==> src/rtl/spike_weight_fetcher.sv <==
// spike_weight_fetcher: takes one job (count plus packed synapse indices), reads
// each weight from a synchronous single-port SRAM, streams the weights out over
// valid/ready and reports the per-job weight sum.
module spike_weight_fetcher #(
   parameter int MAX_SPIKE = 128,
   parameter int N_SYNAPSE = 10000,
   parameter int IDX_W     = 14,
   parameter int W_W       = 8,
   parameter int CNT_W     = 8,
   parameter int SIGNED_W  = 0,
   parameter int SUM_W     = W_W + CNT_W
) (
   input  logic                       clk,
   input  logic                       rst,
   input  logic                       in_valid,
   output logic                       in_ready,
   input  logic [CNT_W-1:0]           num_spike,
   input  logic [IDX_W*MAX_SPIKE-1:0] index_in_flat,
   output logic                       mem_rd_en,
   output logic [IDX_W-1:0]           mem_rd_addr,
   input  logic [W_W-1:0]             mem_rd_data,
   output logic                       w_valid,
   input  logic                       w_ready,
   output logic [W_W-1:0]             w_data,
   output logic [CNT_W-1:0]           w_pos,
   output logic                       w_last,
   output logic                       sum_valid,
   output logic [SUM_W-1:0]           sum_out,
   output logic                       busy,
   output logic                       err_range,
   output logic                       err_count
);

   localparam logic [1:0] S_IDLE  = 2'd0;
   localparam logic [1:0] S_FETCH = 2'd1;
   localparam logic [1:0] S_DRAIN = 2'd2;
   localparam logic [1:0] S_DONE  = 2'd3;

   localparam int PW = (MAX_SPIKE > 1) ? $clog2(MAX_SPIKE) : 1;
   localparam logic [CNT_W:0] MAX_C = (CNT_W+1)'(MAX_SPIKE);
   localparam logic [IDX_W:0] N_LIM = (IDX_W+1)'(N_SYNAPSE);

   logic [1:0]       state;
   logic [CNT_W:0]   cnt_q;
   logic [CNT_W:0]   issue_pos;
   logic [IDX_W-1:0] idx_mem [MAX_SPIKE];
   logic [IDX_W-1:0] addr_q;

   // slot issued last cycle; its SRAM data is on mem_rd_data this cycle
   logic             inf_valid;
   logic             inf_oor;
   logic             inf_last;
   logic [CNT_W-1:0] inf_pos;

   logic [W_W-1:0]   f_data [2];
   logic [CNT_W-1:0] f_pos  [2];
   logic             f_last [2];
   logic             wr_ptr;
   logic             rd_ptr;
   logic [1:0]       occ;

   logic [SUM_W-1:0] acc;
   logic [SUM_W-1:0] sum_hold;

   logic             accept;
   logic             slot_go;
   logic             slot_last;
   logic             cur_oor;
   logic             pop;
   logic             fifo_pop;
   logic             push;
   logic             sign_bit;
   logic [CNT_W:0]   cnt_eff;
   logic [IDX_W-1:0] cur_idx;
   logic [W_W-1:0]   byp_data;
   logic [SUM_W-1:0] beat_ext;

   assign in_ready  = (state == S_IDLE);
   assign busy      = (state != S_IDLE);
   assign accept    = in_valid && in_ready;
   assign cnt_eff   = ({1'b0, num_spike} > MAX_C) ? MAX_C : {1'b0, num_spike};

   assign cur_idx   = idx_mem[issue_pos[PW-1:0]];
   assign cur_oor   = ({1'b0, cur_idx} >= N_LIM);
   assign slot_go   = (state == S_FETCH) && ((occ + {1'b0, inf_valid}) < 2'd2);
   assign slot_last = (issue_pos == cnt_q - 1'b1);

   // out-of-range slots still occupy the in-flight stage so beat order is kept
   assign mem_rd_en   = slot_go && !cur_oor;
   assign mem_rd_addr = mem_rd_en ? cur_idx : addr_q;

   assign byp_data  = (inf_valid && !inf_oor) ? mem_rd_data : '0;

   // stream head: FIFO entry if any, otherwise the returning SRAM word directly
   always_comb begin
      w_valid = inf_valid;
      w_data  = byp_data;
      w_pos   = inf_pos;
      w_last  = inf_last;
      if (occ != 2'd0) begin
         w_valid = 1'b1;
         w_data  = f_data[rd_ptr];
         w_pos   = f_pos[rd_ptr];
         w_last  = f_last[rd_ptr];
      end
   end

   assign pop      = w_valid && w_ready;
   assign fifo_pop = pop && (occ != 2'd0);
   assign push     = inf_valid && !(pop && (occ == 2'd0));

   assign sign_bit  = (SIGNED_W != 0) && w_data[W_W-1];
   assign beat_ext  = {{(SUM_W-W_W){sign_bit}}, w_data};
   assign sum_valid = (state == S_DONE);
   assign sum_out   = sum_valid ? acc : sum_hold;

   // capture the index list of an accepted job
   always_ff @(posedge clk) begin
      if (accept) begin
         for (int unsigned i = 0; i < MAX_SPIKE; i++) begin
            idx_mem[i] <= index_in_flat[i*IDX_W +: IDX_W];
         end
      end
   end

   // output FIFO storage
   always_ff @(posedge clk) begin
      if (push) begin
         f_data[wr_ptr] <= byp_data;
         f_pos[wr_ptr]  <= inf_pos;
         f_last[wr_ptr] <= inf_last;
      end
   end

   // output FIFO pointers and occupancy
   always_ff @(posedge clk or posedge rst) begin
      if (rst) begin
         wr_ptr <= 1'b0;
         rd_ptr <= 1'b0;
         occ    <= '0;
      end else begin
         if (push)     wr_ptr <= ~wr_ptr;
         if (fifo_pop) rd_ptr <= ~rd_ptr;
         occ <= occ + {1'b0, push} - {1'b0, fifo_pop};
      end
   end

   // job FSM, read issue, accumulator and sticky error flags
   always_ff @(posedge clk or posedge rst) begin
      if (rst) begin
         state     <= S_IDLE;
         cnt_q     <= '0;
         issue_pos <= '0;
         addr_q    <= '0;
         inf_valid <= 1'b0;
         inf_oor   <= 1'b0;
         inf_last  <= 1'b0;
         inf_pos   <= '0;
         acc       <= '0;
         sum_hold  <= '0;
         err_range <= 1'b0;
         err_count <= 1'b0;
      end else begin
         inf_valid <= slot_go;
         if (slot_go) begin
            inf_oor   <= cur_oor;
            inf_pos   <= issue_pos[CNT_W-1:0];
            inf_last  <= slot_last;
            issue_pos <= issue_pos + 1'b1;
            if (cur_oor) err_range <= 1'b1;
         end
         if (mem_rd_en) addr_q <= cur_idx;

         if (accept)   acc <= '0;
         else if (pop) acc <= acc + beat_ext;

         case (state)
            S_IDLE: begin
               if (accept) begin
                  cnt_q     <= cnt_eff;
                  issue_pos <= '0;
                  if ({1'b0, num_spike} > MAX_C) err_count <= 1'b1;
                  state <= (cnt_eff == '0) ? S_DONE : S_FETCH;
               end
            end
            S_FETCH: begin
               if (slot_go && slot_last) state <= S_DRAIN;
            end
            S_DRAIN: begin
               if (pop && w_last) state <= S_DONE;
            end
            default: begin
               sum_hold <= acc;
               state    <= S_IDLE;
            end
         endcase
      end
   end

endmodule

==> config.mk <==
export PLATFORM = asap7
export DESIGN_NAME = spike_weight_fetcher
export DESIGN_NICKNAME = d
export VERILOG_FILES = /design/src/rtl/spike_weight_fetcher.sv
export SDC_FILE = /design/constraint.sdc
export NUM_CORES = 2
export LEC_CHECK = 0
export ABC_AREA = 1
export BUFFER_PORTS_ARGS = -buffer_cell BUFx4_ASAP7_75t_R
export CAP_MARGIN = 20
export CORE_UTILIZATION = 37
export CORNER = BC
export DETAILED_ROUTE_END_ITERATION = 8
export GPL_TIMING_DRIVEN = 0
export SYNTH_ARGS = -nofsm -noshare
export SYNTH_HDL_FRONTEND = slang
export SYNTH_SLANG_ARGS = --single-unit
==> constraint.sdc <==
# times in ps, capacitances in fF
create_clock -name clk -period 879 [get_ports clk]
set_clock_uncertainty 15 [all_clocks]
set_input_delay 175.8 -clock clk [delete_from_list [all_inputs] [get_ports clk]]
set_output_delay 175.8 -clock clk [all_outputs]
set_load 1 [all_outputs]
==> impl_metrics.env <==
export IMPL_clk_pin_slew_ps=22
export IMPL_drc=0
export IMPL_required_ps=688
export IMPL_grt_pass1_wl_mm=117
export IMPL_synth_cell_types=40
export IMPL_pre_cts_slack_ps=126
export IMPL_dr_wl_m4_mm=20.2
export IMPL_die_h_um=64.7
export IMPL_finalCritPeriodShare_pct=102
export IMPL_cts_buffers_inserted=107
export IMPL_wl_m2_mm=29.1
export IMPL_whs_ps=24.0
export IMPL_ys_flop_type="DFFHQNx1"
export IMPL_drv_cap=0
export IMPL_dieArea_um2=4180
export IMPL_syn2layout_area_growth_pct=19.0
export IMPL_placedCellCount=14600
export IMPL_vias_per_cell=9.52
export IMPL_overflow=0
export IMPL_dr_wl_m3_mm=39.3
export IMPL_gr_usage_all_layers_pct=27.0
export IMPL_core_um2=3910
export IMPL_critPathCaptureType="output pin"
export IMPL_clkSinkCount=1908
export IMPL_fin_area_um2=1730
export IMPL_cts_tree="done"
export IMPL_ant_nets=0
export IMPL_fin_cells=14800
export IMPL_drt_iter0_drc=3521
export IMPL_io_buffers=1865
export IMPL_worst_path_max_fanout=10
export IMPL_synth_warnings=1
export IMPL_root_buffer="BUFx16f"
export IMPL_ys_async_sr_fraction_pct=4.30
export IMPL_dr_pass1_iters=6
export IMPL_status="finished with violations"
export IMPL_tightest_slew_ps=195
export IMPL_grt_pass1_vias=106000
export IMPL_fmaxAchievable_mhz=1120
export IMPL_yosys_area_top_type_share_pct=36.6
export IMPL_synth_most_common_cell="NOR2x1"
export IMPL_maxSlewViolCount=0
export IMPL_ys_ff_latch=1908
export IMPL_synthCells=12000
export IMPL_worst_slack_ps=-16.4
export IMPL_rsz0062_at_grt="false"
export IMPL_cts_hold_buffers=0
export IMPL_fin_nets=15800
export IMPL_htree_levels=3
export IMPL_crit_type="reg2out"
export IMPL_clk_latency_ps=124
export IMPL_post_dp_cell_area_um2=1670
export IMPL_hp_class="reg2reg"
export IMPL_gp_congestion=0.752
export IMPL_ys_top_cells_by_count="NOR2x1, AO21x1, DFFHQNx1"
export IMPL_violations="negative setup slack"
export IMPL_vias=141000
export IMPL_vdd_drop_max_v=0.00427
export IMPL_post_drt_wl_per_cell_um=6.69
export IMPL_max_slew_margin_pct=38.9
export IMPL_setup_viol=3
export IMPL_drive_above_1_share_pct=22.7
export IMPL_diodes=0
export IMPL_finalCriticalPeriod_ps=895
export IMPL_leakage_nw=1040
export IMPL_die_w_um=64.7
export IMPL_syn_area_um2=1450
export IMPL_synth_top_area_cell="DFFHQNx1"
export IMPL_crit_arrival_ps=705
export IMPL_rows=231
export IMPL_io_pins=1866
export IMPL_hold_viol_final=0
export IMPL_hpwl_mm=75.3
export IMPL_critPathLaunchType="flip-flop"
export IMPL_wl_mm=99.0
export IMPL_synth_area_leaders="DFFHQNx1, NOR2x1, AO21x1"
export IMPL_avgSynthCellArea_um2=0.121
export IMPL_powerDensity_nw_per_um2=14000
export IMPL_grt_max_degree=37
export IMPL_ys_seq_area_share_pct=38.8
export IMPL_cts_buffer_depth=4
export IMPL_initial_core_util_pct=37.2
stage by stage:
step | power (mW) | TNS [ps] | utilization (%)
after detailed placement | 20.3 | 0 | 42.7
after floorplan | 16.6 | 0 | -
after global placement | 20.3 | 0 | 42.7
after global routing | 24.2 | 0 | 44.3
after CTS | 23.5 | 0 | 44.3
final | 24.2 | -35.0 | 44.3
logic make-up after synthesis:
family	Yosys count	synth area share, %
other cells	1	0.00301
simple gates	3602	21.9
compound gates	4311	30.5
flops	1908	38.8
buf+inv	2123	8.64
fa+ha+maj	4	0.0461
xor+xnor	15	0.166
placed cells by master (no fill, tap or decap), types with 41 or more instances in the layout:
cell type,count
BUFx4,1902
AO21x1,2158
AO221x1,72
AND3x1,64
NAND2x1,635
AND2x2,55
BUFx3,146
AOI21x1,869
DFFHQNx1,1826
OA21x2,93
OR2x2,41
TIEHIx1,82
BUFx2,644
NOR2x1,2760
BUFx24,109
DFFASRHQNx1,82
INVx1,1235
OAI21x1,1012
OA211x2,45
power breakdown:
part	total (mW)	internal (mW)	switching, mW
Combinational	12.9	4.77	8.10
Clock	3.30	1.93	1.37
Sequential	8.06	6.29	1.77
Total	24.2	13.0	11.2
worst max-delay path, stage by stage, from the launching register on:
cell	delay [ps]
DFFASRHQNx1	70
INVx2	29
NAND2x1	20
BUFx3	36
BUFx2	57
BUFx2	51
BUFx2	52
OA211x2	46
OAI21x1	11
OAI21x1	13
NOR2x1	18
NOR2x1	23
NOR2x1	17
NAND3x1	17
NAND2x1	12
BUFx4	23
what timing repair did:
| action | 4_1_cts | 5_1_grt |
|---|---|---|
| setup buffers | 0 | 0 |
| setup endpoints to repair | 2 | 0 |
| gates resized for setup | 1 | 0 |
per-layer routing:
layer	part of all wire [%]	global-route usage, %
M7	0.052	0.0564
M3	40	46.0
M6	0.43	0.297
M5	10	15.8
M2	29	51.3
M4	20	22.0
sequential cells by signal (all words and copies together) (netlist names):
register	count
inf_last	1
occ	2
issue_pos	9
rd_ptr	1
inf_pos	8
f_pos	16
wr_ptr	1
sum_hold	16
idx_mem	1792
inf_oor	1
f_data	16
acc	16
state	2
inf_valid	1
err_count	1
err_range	1
addr_q	14
cnt_q	8
f_last	2
layout make-up:
type / count / area [µm²]
inverters: 1239 / 54.3
multi-input cells: 7932 / 764
plain buffers: 884 / 71.3
flip-flops and latches: 1908 / 564
tie cells: 82 / 3.59
repair buffers: 1867 / 191
clock inverters: 38 / 6.79
fillers: 21000 / 2180
clock buffers: 152 / 55.2
well taps: 695 / 20.3
worst paths after layout:
path                              start             end  slack (ps)  cells after the start
min in group asynchronous           rst    sum_hold[12]          71                      2
setup / recovery           issue_pos[1]  mem_rd_addr[0]         -16                     15
hold reg to reg                  acc[1]          acc[1]          24                      1
setup reg to reg           issue_pos[1]       addr_q[0]         272                     14
max in group asynchronous           rst       addr_q[1]         657                      4
hold / removal                   acc[1]          acc[1]          24                      1
Power figures use the tool's default switching activity.
